File: src/rtl/alu_arbiter.sv
// Two-requester round-robin front end for one shared combinational ALU.
// Each operation is accepted in IDLE, computed in EXEC and held in RESP until taken.
module alu_arbiter (
    input  logic        clk,
    input  logic        rst_n,
    input  logic        req0_valid,
    output logic        req0_ready,
    input  logic [31:0] req0_in1,
    input  logic [31:0] req0_in2,
    input  logic [3:0]  req0_ctrl,
    input  logic        req1_valid,
    output logic        req1_ready,
    input  logic [31:0] req1_in1,
    input  logic [31:0] req1_in2,
    input  logic [3:0]  req1_ctrl,
    output logic        rsp0_valid,
    input  logic        rsp0_ready,
    output logic [31:0] rsp0_out,
    output logic        rsp0_zero,
    output logic        rsp1_valid,
    input  logic        rsp1_ready,
    output logic [31:0] rsp1_out,
    output logic        rsp1_zero,
    output logic [31:0] alu_in1,
    output logic [31:0] alu_in2,
    output logic [3:0]  alu_ctrl,
    input  logic [31:0] alu_out
);

    typedef enum logic [1:0] {
        IDLE = 2'b00,
        EXEC = 2'b01,
        RESP = 2'b10
    } state_t;

    state_t      state_r;
    state_t      state_nxt_s;
    logic        last_grant_r;
    logic        id_r;
    logic [31:0] in1_r;
    logic [31:0] in2_r;
    logic [3:0]  ctrl_r;
    logic [31:0] result_r;

    logic        grant0_s;
    logic        grant1_s;
    logic        accept_s;
    logic        rsp_done_s;
    logic        exec_s;

    function automatic logic is_zero(input logic [31:0] value);
        return (value == 32'd0);
    endfunction

    // Grant decision: a lone valid wins, a tie goes to whoever was not served last.
    always_comb begin
        grant0_s = 1'b0;
        grant1_s = 1'b0;
        if ((state_r == IDLE) && rst_n) begin
            if (req0_valid && req1_valid) begin
                if (last_grant_r) begin
                    grant0_s = 1'b1;
                end else begin
                    grant1_s = 1'b1;
                end
            end else if (req0_valid) begin
                grant0_s = 1'b1;
            end else if (req1_valid) begin
                grant1_s = 1'b1;
            end else begin
                grant0_s = 1'b0;
                grant1_s = 1'b0;
            end
        end else begin
            grant0_s = 1'b0;
            grant1_s = 1'b0;
        end
    end

    assign accept_s   = grant0_s | grant1_s;
    assign rsp_done_s = (state_r == RESP) && (id_r ? rsp1_ready : rsp0_ready);
    assign exec_s     = (state_r == EXEC);

    // Next-state logic for the IDLE -> EXEC -> RESP cycle.
    always_comb begin
        state_nxt_s = state_r;
        case (state_r)
            IDLE: begin
                if (accept_s) begin
                    state_nxt_s = EXEC;
                end else begin
                    state_nxt_s = IDLE;
                end
            end
            EXEC: state_nxt_s = RESP;
            RESP: begin
                if (rsp_done_s) begin
                    state_nxt_s = IDLE;
                end else begin
                    state_nxt_s = RESP;
                end
            end
            default: state_nxt_s = IDLE;
        endcase
    end

    // State register.
    always_ff @(posedge clk or negedge rst_n) begin
        if (!rst_n) begin
            state_r <= IDLE;
        end else begin
            state_r <= state_nxt_s;
        end
    end

    // Operand/ID capture on acceptance and result capture at the end of EXEC.
    always_ff @(posedge clk or negedge rst_n) begin
        if (!rst_n) begin
            last_grant_r <= 1'b1;
            id_r         <= 1'b0;
            in1_r        <= 32'd0;
            in2_r        <= 32'd0;
            ctrl_r       <= 4'd0;
            result_r     <= 32'd0;
        end else begin
            if (accept_s) begin
                last_grant_r <= grant1_s;
                id_r         <= grant1_s;
                in1_r        <= grant1_s ? req1_in1  : req0_in1;
                in2_r        <= grant1_s ? req1_in2  : req0_in2;
                ctrl_r       <= grant1_s ? req1_ctrl : req0_ctrl;
            end
            if (exec_s) begin
                result_r <= alu_out;
            end
        end
    end

    assign req0_ready = grant0_s;
    assign req1_ready = grant1_s;

    assign rsp0_valid = (state_r == RESP) && !id_r;
    assign rsp1_valid = (state_r == RESP) && id_r;
    assign rsp0_out   = rsp0_valid ? result_r : 32'd0;
    assign rsp1_out   = rsp1_valid ? result_r : 32'd0;
    assign rsp0_zero  = rsp0_valid && is_zero(result_r);
    assign rsp1_zero  = rsp1_valid && is_zero(result_r);

    // The ALU sees latched operands only while executing, zeros otherwise.
    assign alu_in1  = exec_s ? in1_r  : 32'd0;
    assign alu_in2  = exec_s ? in2_r  : 32'd0;
    assign alu_ctrl = exec_s ? ctrl_r : 4'd0;

endmodule

File: config.mk
export PLATFORM = ihp-sg13g2
export DESIGN_NAME = alu_arbiter
export DESIGN_NICKNAME = d
export VERILOG_FILES = /design/src/rtl/alu_arbiter.sv
export SDC_FILE = /design/constraint.sdc
export NUM_CORES = 1
export LEC_CHECK = 0
export BUFFER_PORTS_ARGS = -buffer_cell sg13g2_buf_4
export CAP_MARGIN = 20
export CORE_ASPECT_RATIO = 0.9
export CORE_MARGIN = 24
export CORE_UTILIZATION = 25
export DETAILED_ROUTE_END_ITERATION = 6
export GPL_ROUTABILITY_DRIVEN = 0
export SYNTH_ARGS = -nofsm -noshare
export SYNTH_HDL_FRONTEND = slang
export SYNTH_SLANG_ARGS = --single-unit
File: constraint.sdc
create_clock -name clk -period 1.3 [get_ports clk]
set_input_delay 0 -clock clk [delete_from_list [all_inputs] [get_ports clk]]
set_output_delay 0 -clock clk [all_outputs]
set_load 0.005 [all_outputs]
== Yosys cells after proc, flatten, opt, wreduce, memory -nomap -nowiden ==
Index checks and enable logic that the tools add are counted.

* Reduce and logical (&&, ||, !) cells: 10
* $lt $le $gt $ge: 0
* Muxes and demuxes: 21
* Bitwise gates (word level): 1
* Equality and inequality tests: 2
* Add/sub/neg operators: 0
* Divide/modulo/power cells: 0
* Shift operators: 0
* Multipliers: 0

{| class="wikitable"
|+ Operator list
! operator !! count
|-
| $mux 32 || 6
|-
| $logic_not 32->1 || 1
|-
| $mux 1 || 11
|-
| $mux 4 || 2
|-
| $logic_and 1x1->1 || 7
|-
| $pmux 2 s3 || 1
|-
| $eq 2x1->1 const B || 1
|-
| $eq 2x2->1 const B || 1
|-
| $logic_not 2->1 || 1
|-
| $mux 2 || 1
|-
| $logic_not 1->1 || 1
|-
| $or 1x1->1 || 1
|}

* Bits in writable memories: 0
* Memories kept: 0
* Memory bits (read-only): 0
* Output and inout bits: 138
* Latch bits: 0
* Bits of input ports: 174
* Flip-flop bits (word level): 104

== Logic depth before layout (Yosys ltp) ==
Gate-level depths: netlist (run 1).

* Word-level depth: 7
* Gate-level depth with buffers: 7
* Depth with buffers taken out: 6

== Worst setup path after synthesis (run 1) ==
OpenSTA, ideal clock, no wires.

* Kind: flip-flop to flip-flop
* Start: register state_r[0]
* End: register ctrl_r[0]
* Path slack: 0.223 ns
* Arrival: 0.955 ns
* Clock period less this slack: 1.077 ns
* Library setup time: 0.122 ns
* Stages on the path, launching flop included: 8
* Cells stage by stage: dfrbpq_1 > nor2_1 > and2_1 > nand3_1 > inv_4 > buf_8 > mux2_1 > mux2_1

* Cells in the longest elaborated chain, start to end: 4

{| class="wikitable"
|+ Ends and longest elaborated chain
! what !! RTL line !! RTL
|-
| from (decl) || 36 || <nowiki>state_t state_r;</nowiki>
|-
| from (signal assigned) || 112 || <nowiki>state_r <= state_nxt_s;</nowiki>
|-
| $logic_not 2->1 (*) || 59 || <nowiki>if ((state_r == IDLE) && rst_n) begin</nowiki>
|-
| $logic_and 1x1->1 (*) || 59 ||
|-
| $mux 1 || 59 ||
|-
| $mux 4 or $or 1x1->1 (tied branches) || 131, 80 ||
|-
| to (signal assigned) || 131 || <nowiki>ctrl_r <= grant1_s ? req1_ctrl : req0_ctrl;</nowiki>
|-
| to (decl) || 42 || <nowiki>logic [3:0] ctrl_r;</nowiki>
|}

Mark *: on every way between the ends. The rest lies on a longest branch, timed or not.
A chain may end at the register's enable or synchronous reset.

== Worst setup path in the final report (run 1) ==
* Start: register state_r[0]
* End: output port alu_in2[18]

* Cells in the longest elaborated chain, start to end: 2

{| class="wikitable"
|+ Ends and longest elaborated chain
! what !! RTL line !! RTL
|-
| $eq 2x1->1 || 82 || <nowiki>assign exec_s = (state_r == EXEC);</nowiki>
|-
| $mux 32 || 151 || <nowiki>assign alu_in2 = exec_s ? in2_r : 32'd0;</nowiki>
|-
| to (decl) || 25 || <nowiki>output logic [31:0] alu_in2,</nowiki>
|}

No other way between the ends.

==> results of run 1 <==
-- worst reg2reg max path: stages, from the launching register on --
cell	delay, ns
dfrbpq_2	0.19
nor2_1	0.05
and2_1	0.10
nand3_1	0.14
inv_4	0.11
buf_16	0.10
buf_4	0.11
mux2_1	0.17
mux2_1	0.12
-- per-layer routing --
metal   global-route usage [%]  vias to the layer above
Metal1                       -                     2794
Metal2                    19.5                     2571
Metal3                    11.3                       99
Metal4                   0.435                        4
Metal5                       0                        -
-- state kept, by name (all words and copies together) (netlist names) --
name,flops
ctrl_r,4
id_r,1
in1_r,32
in2_r,32
last_grant_r,1
result_r,32
state_r,2
-- where the power goes --
part / total, mW / internal (mW) / switching [mW]
combinational: 5.37 / 3.63 / 1.73
sequential: 7.34 / 6.57 / 0.777
clock: 2.81 / 1.86 / 0.949
total: 15.5 / 12.1 / 3.46
-- stage by stage --
stage / power [mW] / std cells / instance area [µm²]
after floorplan: 9.84 / 471 / 10000
after global placement: 12.1 / 823 / 14900
after detailed placement: 12.2 / 825 / 14900
after CTS: 15.4 / 1020 / 18500
after global routing: 16.3 / 1022 / 18600
final: 15.5 / 1022 / 18600
-- timing repair --
action	4_1_cts	5_1_grt
endpoints found under the setup margin	36	106
setup buffers	1	2
hold buffers	169	0
resized for setup	4	37
endpoints found under the hold margin	101	0
pin swaps	1	5
-- Yosys cell counts, drive strengths merged --
library cell and instances:
mux2 169, and2 135, dfrbpq 104, buf 34, nor4 8, nor2 5, inv 4, nand2 3
nand3 2, nand4 2, a21oi 1, nand2b 1, nor2b 1, o21ai 1, or2 1
-- how the worst max path moves through the flow --
stage	slack (ns)	startpoint	endpoint	depth (start not counted)
finish	0.08	state_r[0]$_DFF_PN0_	alu_in2[18]	6
global route	-0.01	state_r[0]$_DFF_PN0_	req0_ready	6
CTS	0.00004	state_r[1]$_DFF_PN0_	req0_ready	6
detailed placement	0.04	state_r[1]$_DFF_PN0_	in1_r[17]$_DFFE_PN0P_	8
global placement	0.07	state_r[0]$_DFF_PN0_	in1_r[20]$_DFFE_PN0P_	8
floorplan	0.22	state_r[0]$_DFF_PN0_	ctrl_r[0]$_DFFE_PN0P_	7
-- kinds of logic (layout without fill, tap and decap cells) --
family                 count (synthesis)  count (layout)  share of synthesized area [%]
AO/OA/AOI/OAI                          2               2                          0.181
AND/OR/NAND/NOR                      158             158                           14.3
buffers and inverters                 38             589                           4.02
flip-flops                           104             104                           50.9
multiplexers                         169             169                           30.6
-- area by class of cell --
type | count | area share (%)
Inverter | 4 | 0.146
Clock inverter | 8 | 0.234
Timing Repair Buffer | 560 | 43.7
Multi-Input combinational cell | 329 | 24.6
Clock buffer | 17 | 4.02
Sequential cell | 104 | 27.4
==> metrics.yaml, run 1 <==
detailed_routing:
  metal2Wirelength_um: 20000
  wl_metal4_um: 1120
  dr_wl_metal3_um: 14900
  post_drt_wl_per_cell_um: 35.2
  vias_per_cell: 5.35
  maxUsedRoutingLayer: "Metal5"
  drt-total-wl_um: 36000
  dr.first_iter.drc_count: 253
  vias: 5468
  ant_nets: 0
  drc_errors: 0
  drt_first_pass_iters: 4
global_routing:
  grt_max_degree: 17
  grt_overflow: 0
  grt_pass1_wl_um: 51500
  antenna_found_initial: 0
  grt_pass1_vias: 6106
  grt_usage_pct: 7.61
setup_path:
  reg2regPathDepth: 8
  r2r-end: "in2_r[8]$_DFFE_PN0P_"
  r2r-start: "state_r[1]$_DFF_PN0_"
  critPathLaunchType: "flop"
  critical_path.top_delay_family: "buffers and inverters"
  required_ns: 1.30
  crit_arrival_ns: 1.22
  crit_type: "reg -> out"
  crit_path_end_kind: "output port"
  worstPathMaxFanout: 8
  cp.buffers_inverters: 4
  path_common_cell: "buf_4"
  worstPathCellList: "nor2b_2 -> buf_4 -> buf_4 -> buf_4 -> and2_1 -> buf_4"
  slowest_stage: "dfrbpq_1"
  r2r_slack_ns: 0.09
  cpPeakStageDelay_ns: 0.19
timing:
  worst_slack_ns: 0.0769
  rsz0062_at_grt: "true"
  fanout_violations: 1
  post-route-min-period_ns: 1.22
  finalSetupTns_ns: 0
  fmax_mhz: 818
  slew_viol_final: 0
  tightestPinTransition_ns: 0.232
  hold_ws_ns: 0.0136
  finalSetupViolations: 0
  hold_violations: 0
  fin_crit_sh_pct: 94.1
  skew_ns: 0.00507
  max-slew-margin-rel_pct: 90.7
flow_run:
  drv_cap: 0
power:
  power_density_mw_per_mm2: 832
  vdd_drop_max_mv: 6.04
  total_leakage_power_nw: 1500
layout:
  final_common_cell: "buf_4"
  seq_area_mm2: 0.00511
  nFillCells: 2113
  multi_input_area_mm2: 0.00458
  area_delta_synth_final_pct: 86.1
  nets: 1190
  final_cell_mix: "buf_4 (323), mux2_1 (169), dlygate4sd3_1 (169)"
  fin_util_pct: 47.8
  drive_gt1_share_pct: 37.2
  n_antenna_cell: 0
logic_synthesis:
  yosysUniqueCellTypes: 18
  seq_area_frac_synth_pct: 50.9
  avgSynthCellArea_um2: 21.3
  yosysTopAreaCellShare_pct: 50.9
  ys_warn_count: 1
  synth_top_cell_by_area: "dfrbpq_1"
  syn_nets: 645
  syn_inst: 471
  synth_area_leaders: "dfrbpq_1 (51%), mux2_1 (31%), and2_1 (12%), buf_8 (1.6%), buf_1 (1.4%)"
  synth_seq_cells: 104
  syn_area_mm2: 0.0100
cts:
  cts_max_path_buffers: 2
  cts_buffers: 17
  cts.htree.levels: 4
  clock_sinks: 104
  cts_tree: "done"
  cts-root-buf: "buf_8"
  clk_pin_slew_ns: 0.03
  clk_latency_ns: 0.30
worst_hold_path:
  worstHoldStart: "rsp1_ready"
  hold_end: "state_r[1]$_DFF_PN0_"
  whs_path_depth: 4
  min_path_type: "in -> reg"
place:
  post-dp-hpwl_um: 27000
  io_buffers: 311
  dp_slack_ns: 0.0446
run_status:
  failed_checks: "max-fanout violations"
  outcome: "finished, violations left"
floorplanning:
  start_util_pct: 25.7
  fp.coreArea_mm2: 0.0390
  taps: 0
  fp.dieH_um: 238
  die_area_mm2: 0.0616
  die_width_um: 259
  rows: 49
  ios: 312
No activity file was read; power rests on OpenSTA's default activity.
==> run 2, diff against run 1 <==
Settings changed: CORE_MARGIN 24 to 30.
==> metrics.yaml, run 2 (synthesis gave the netlist of run 1 again) <==
cts:
  cts_tree: "done"
  clk_pin_slew_ns: 0.03  # about the same
  clock_sinks: 104  # unchanged
  cts.htree.levels: 4  # unchanged
  clk_latency_ns: 0.29  # about the same
  cts-root-buf: "buf_8"
  cts_buffers: 17  # unchanged
  cts_max_path_buffers: 2  # unchanged
floorplanning:
  start_util_pct: 25.2  # -0.51 points
  die_width_um: 271  # +4.6%
  fp.coreArea_mm2: 0.0398  # +2.0%
  fp.dieH_um: 250  # +5.0%
  ios: 312  # unchanged
  taps: 0  # unchanged
  rows: 50  # +2.0%
  die_area_mm2: 0.0677  # +9.9%
place:
  dp_slack_ns: 0.0553  # +0.0107 ns
  post-dp-hpwl_um: 29200  # +7.9%
  placedCellCount: 828  # +0.36%
  place_area_mm2: 0.0149  # +0.29%
  io_buffers: 311  # unchanged
setup_path:
  crit_arrival_ns: 1.20  # -0.02 ns
  crit_start: "state_r[0]$_DFF_PN0_"
  crit_path_end_kind: "output port"
  cpPeakStageDelay_ns: 0.19  # about the same
  r2r-start: "state_r[1]$_DFF_PN0_"
  worstPathCellList: "nor2b_2 -> buf_8 -> buf_8 -> buf_4 -> buf_4 -> and2_2 -> buf_4"
  path_common_cell: "buf_4"
  required_ns: 1.30  # about the same
  crit_type: "reg -> out"
  critPathLaunchType: "flop"
  slowest_stage: "dfrbpq_1"
  cp.buffers_inverters: 5  # +1
  critical_path.top_delay_family: "buffers and inverters"
  worstPathMaxFanout: 7  # -1
global_routing:
  metal4_usage_pct: 0.0576  # -0.38 points
  grtUsagemetal2_pct: 19.0  # -0.44 points
  antenna_found_initial: 0  # unchanged
  grt_overflow: 0  # unchanged
  grt_max_degree: 17  # unchanged
  gr-usage-metal3_pct: 11.0  # -0.29 points
  grt_pass1_wl_um: 53500  # +3.9%
  grt_pass1_vias: 6127  # +0.34%
  busiest_layer: "Metal2"
  grt_usage_pct: 7.31  # -0.29 points
timing:
  rsz0062_at_grt: "true"
  fin_crit_sh_pct: 92.5  # -1.6 points
  hold_ws_ns: 0.0436  # +0.0300 ns
  skew_ns: 0.00190  # -0.00316 ns
  finalSetupTns_ns: 0  # unchanged
  finalSetupViolations: 0  # unchanged
  fanout_violations: 1  # unchanged
  worst_slack_ns: 0.0973  # +0.0204 ns
  hold_violations: 0  # unchanged
  slew_viol_final: 0  # unchanged
  post-route-min-period_ns: 1.20  # -0.0204 ns
  max-slew-margin-rel_pct: 90.2  # -0.50 points
  fmax_mhz: 831  # +1.7%
  tightestPinTransition_ns: 0.245  # +0.0127 ns
layout:
  fin_util_pct: 46.9  # -0.84 points
  layout.cells.non_filler: 1025  # +0.29%
  nets: 1193  # +0.25%
  nFillCells: 2186  # +3.5%
  n_antenna_cell: 0  # unchanged
  largest_registers: "in1_r x32, in2_r x32, result_r x32"
  drive_gt1_share_pct: 37.6  # +0.38 points
  final_area_mm2: 0.0187  # +0.24%
  area_delta_synth_final_pct: 86.5
  final_cell_mix: "buf_4 (318), mux2_1 (169), dlygate4sd3_1 (169)"
  final_common_cell: "buf_4"
detailed_routing:
  vias: 5478  # +0.18%
  drt_first_pass_iters: 5  # +1
  drc_errors: 0  # unchanged
  vias_per_cell: 5.34  # -0.11%
  ant_nets: 0  # unchanged
  drt-total-wl_um: 37800  # +5.1%
  post_drt_wl_per_cell_um: 36.9  # +4.8%
  dr.first_iter.drc_count: 289  # +14%
worst_hold_path:
  worstHoldStart: "rsp1_ready"
  min_path_type: "in -> reg"
flow_run:
  drv_cap: 0  # unchanged
run_status:
  outcome: "finished, violations left"
  failed_checks: "max-fanout violations"
power:
  power_density_mw_per_mm2: 835  # +0.35%
  p_sw_share_pct: 22.7  # +0.36 points
  p_switching_mw: 3.54  # +2.2%
  internal_power_mw: 12.1  # +0.13%
  p_comb_share_pct: 34.8  # +0.2 points
  total_leakage_power_nw: 1550  # +3.0%
  p_seq_share_pct: 47.1  # -0.2 points
  vdd_drop_max_mv: 7.33  # +21%
  p_clk_share_pct: 18.0  # about the same
  p_total_mw: 15.6  # +0.60%
[run 2: cell count changes in the layout (fill, tap and decap cells not counted), sizes merged]
cell	delta
buf	+3
[run 2: power groups by stage]
stage / Sequential (mW) / Combinational (mW) / Clock [mW]
after floorplan: 6.99 / 2.85 / 0
after global routing: 7.50 / 5.84 / 2.99
after CTS: 7.30 / 5.34 / 2.89
final: 7.36 / 5.44 / 2.81
after detailed placement: 7.32 / 4.96 / 0
after global placement: 7.33 / 4.91 / 0
[run 2: final timing paths]
| path | cells past startpoint | slack, ns | endpoint |
|---|---|---|---|
| min in group asynchronous | 2 | 0.32 | in1_r[4]$_DFFE_PN0P_ |
| min | 4 | 0.04 | state_r[1]$_DFF_PN0_ |
| max reg2reg | 8 | 0.11 | in2_r[4]$_DFFE_PN0P_ |
| max in group asynchronous | 5 | 0.22 | in2_r[14]$_DFFE_PN0P_ |
| min reg2reg | 2 | 0.31 | last_grant_r$_DFFE_PN1P_ |
| max | 7 | 0.1 | alu_in2[24] |
[run 2: worst register-to-register path, stage delays in order, from the launching register on]
cell,delay [ns]
dfrbpq_1,0.19
nor2_1,0.06
and2_1,0.10
nand3_1,0.13
inv_4,0.08
buf_8,0.11
buf_4,0.12
mux2_1,0.16
mux2_1,0.11
[run 2: timing repair]
action | CTS | global route
setup buffers | 0 | 3
endpoints found under the setup margin | 22 | 113
hold endpoints to repair | 104 | 0
gates cloned | 0 | 0
resized for setup | 4 | 37
pin swaps | 0 | 7
hold buffers | 169 | 0
[run 2: final cells by class]
type | instances | area [µm²] | share of cell area (%)
Timing Repair Buffer | 563 | 8160 | 43.6
Clock buffer | 17 | 749 | 4.01
Inverter | 4 | 27.2 | 0.146
Sequential cell | 104 | 5110 | 27.3
Multi-Input combinational cell | 329 | 4600 | 24.6
Clock inverter | 8 | 43.5 | 0.233
[run 2: layer usage]
| layer | vias to the layer above | routed length, µm |
|---|---|---|
| Metal1 | 2794 | - |
| Metal2 | 2582 | 21500 |
| Metal3 | 96 | 15600 |
| Metal4 | 6 | 771 |
| Metal5 | - | 15 |
==> run 3, diff against run 2 <==
Settings changed: CELL_PAD_IN_SITES_DETAIL_PLACEMENT set to 0, CELL_PAD_IN_SITES_GLOBAL_PLACEMENT set to 1, PLACE_DENSITY_LB_ADDON set to 0.1, SLEW_MARGIN set to 30.
Clock period 1.3 ns to 1.5 ns, I/O delays scaled along.
==> metrics.yaml, run 3 (synthesis gave the netlist of run 1 again) <==
run_status:
  outcome: "finished, violations left"
  failed_checks: "max-fanout violations"
power:
  internal_power_mw: 10.4  # -14%
  p_total_mw: 13.3  # -15%
  p_switching_mw: 2.93  # -17%
  p_clk_share_pct: 18.4  # +0.4 points
  total_leakage_power_nw: 1550  # about the same
  p_comb_share_pct: 34.3  # -0.5 points
  power_density_mw_per_mm2: 720  # -14%
  p_seq_share_pct: 47.2  # about the same
  vdd_drop_max_mv: 15.5  # +110%
  p_sw_share_pct: 22.1  # -0.59 points
cts:
  clk_latency_ns: 0.30  # about the same
  cts_buffers: 17  # unchanged
  cts-root-buf: "buf_8"
  clock_sinks: 104  # unchanged
  cts_max_path_buffers: 2  # unchanged
  cts_tree: "done"
  cts.htree.levels: 4  # unchanged
  clk_pin_slew_ns: 0.03  # about the same
layout:
  n_antenna_cell: 0  # unchanged
  nFillCells: 2235  # +2.2%
  final_common_cell: "buf_4"
  final_cell_mix: "buf_4 (313), dlygate4sd3_1 (172), mux2_1 (169)"
  area_delta_synth_final_pct: 84.3
  final_area_mm2: 0.0185  # -1.2%
  nets: 1194  # +0.084%
  drive_gt1_share_pct: 33.7  # -3.8 points
  largest_registers: "in1_r x32, in2_r x32, result_r x32"
place:
  io_buffers: 311  # unchanged
  dp_slack_ns: 0.122  # +0.0671 ns
  post-dp-hpwl_um: 29400  # +0.89%
  place_area_mm2: 0.0148  # -0.85%
floorplanning:
  die_area_mm2: 0.0677  # unchanged
  taps: 0  # unchanged
  start_util_pct: 25.2  # unchanged
  fp.coreArea_mm2: 0.0398  # unchanged
  rows: 50  # unchanged
  fp.dieH_um: 250  # unchanged
  die_width_um: 271  # unchanged
  ios: 312  # unchanged
timing:
  post-route-min-period_ns: 1.40
  tightestPinTransition_ns: 0.284  # +0.0398 ns
  rsz0062_at_grt: "true"
  hold_violations: 0  # unchanged
  slew_viol_final: 0  # unchanged
  hold_ws_ns: 0.0167  # -0.0270 ns
  finalSetupTns_ns: 0  # unchanged
  fmax_mhz: 712
  finalSetupViolations: 0  # unchanged
  fin_crit_sh_pct: 93.6
  fanout_violations: 1  # unchanged
  skew_ns: 0.00126  # -0.000649 ns
  worst_slack_ns: 0.0962  # -0.00110 ns
  max-slew-margin-rel_pct: 88.7  # -1.6 points
setup_path:
  critPathLaunchType: "flop"
  crit_arrival_ns: 1.40  # +0.20 ns
  cpPeakStageDelay_ns: 0.22  # +0.03 ns
  worstPathCellList: "nand2b_1 -> nor2_1 -> buf_4 -> buf_1 -> and2_1 -> buf_4"
  path_common_cell: "buf_4"
  crit_type: "reg -> out"
  slowest_stage: "nor2_1"
  required_ns: 1.50  # +0.20 ns
  worstPathMaxFanout: 8  # +1
  crit_path_end_kind: "output port"
detailed_routing:
  ant_nets: 0  # unchanged
  vias: 5375  # -1.9%
  vias_per_cell: 5.24  # -2.0%
  drt-total-wl_um: 36000  # -4.8%
  dr.first_iter.drc_count: 245  # -15%
  drc_errors: 0  # unchanged
  drt_first_pass_iters: 4  # -1
  post_drt_wl_per_cell_um: 35.1  # -4.9%
global_routing:
  grt_usage_pct: 7.08  # -0.24 points
  antenna_found_initial: 0  # unchanged
  grt_pass1_wl_um: 52000  # -2.7%
  grt_pass1_vias: 6235  # +1.8%
  grt_overflow: 0  # unchanged
  grt_max_degree: 17  # unchanged
flow_run:
  drv_cap: 0  # unchanged
worst_hold_path:
  min_path_type: "in -> reg"
run 3: changes by cell type in the layout (fill, tap and decap cells not counted), sizes merged:
cell         before  now
buf             411  409
dlygate4sd3     169  172
run 3: area by class of cell:
| class | instances | area [µm²] | area share [%] |
|---|---|---|---|
| Clock buffer | 17 | 749 | 4.06 |
| Clock inverter | 8 | 43.5 | 0.236 |
| Inverter | 4 | 27.2 | 0.147 |
| Multi-Input combinational cell | 329 | 4520 | 24.5 |
| Sequential cell | 104 | 5090 | 27.6 |
| Timing Repair Buffer | 564 | 8030 | 43.5 |
run 3: worst max-delay path, delay by kind of cell (launching register included):
| family | cells | cell delay, ns |
|---|---|---|
| DFF | 1 | 0.18 |
| and+or+nand+nor | 3 | 0.47 |
| buffers and inverters | 3 | 0.45 |
run 3: timing repair:
action	CTS	global route
hold endpoints to repair	105	1
hold buffers	171	1
setup endpoints to repair	0	39
gates resized for setup	0	0
setup buffers	0	5
run 3: power by group through the flow:
stage	Sequential, mW	Clock (mW)	Combinational (mW)
floorplan	6.06	0	2.47
detailed placement	6.33	0	4.26
global placement	6.34	0	4.19
global route	6.44	2.62	4.96
CTS	6.31	2.52	4.62
finish	6.28	2.45	4.56
run 3: through the flow:
stage	utilization, %	cells
2_1_floorplan	-	471
3_3_place_gp	37.2	824
3_5_place_dp	37.2	824
4_1_cts	46.2	1020
5_1_grt	46.4	1026
6_report	46.4	1026
run 3: final timing paths:
kind | start | endpoint | slack (ns) | cells after the start
min in group asynchronous | rst_n | in1_r[5]$_DFFE_PN0P_ | 0.29 | 2
worst max register to register | state_r[0]$_DFF_PN0_ | in1_r[22]$_DFFE_PN0P_ | 0.11 | 7
worst max-delay path | state_r[0]$_DFF_PN0_ | rsp0_out[25] | 0.1 | 6
worst min register to register | last_grant_r$_DFFE_PN1P_ | last_grant_r$_DFFE_PN1P_ | 0.30 | 2
worst min-delay path | rsp1_ready | state_r[1]$_DFF_PN0_ | 0.02 | 4
max in group asynchronous | rst_n | in2_r[9]$_DFFE_PN0P_ | 0.35 | 5
run 3: per-layer routing:
| layer | wire, µm | GRT usage, % | part of all wire [%] | vias up |
|---|---|---|---|---|
| Metal5 | 0 | 0 | 0 | - |
| Metal1 | - | - | - | 2795 |
| Metal2 | 19600 | 17.4 | 54 | 2544 |
| Metal3 | 16100 | 11.5 | 45 | 36 |
| Metal4 | 336 | 0 | 0.93 | 0 |
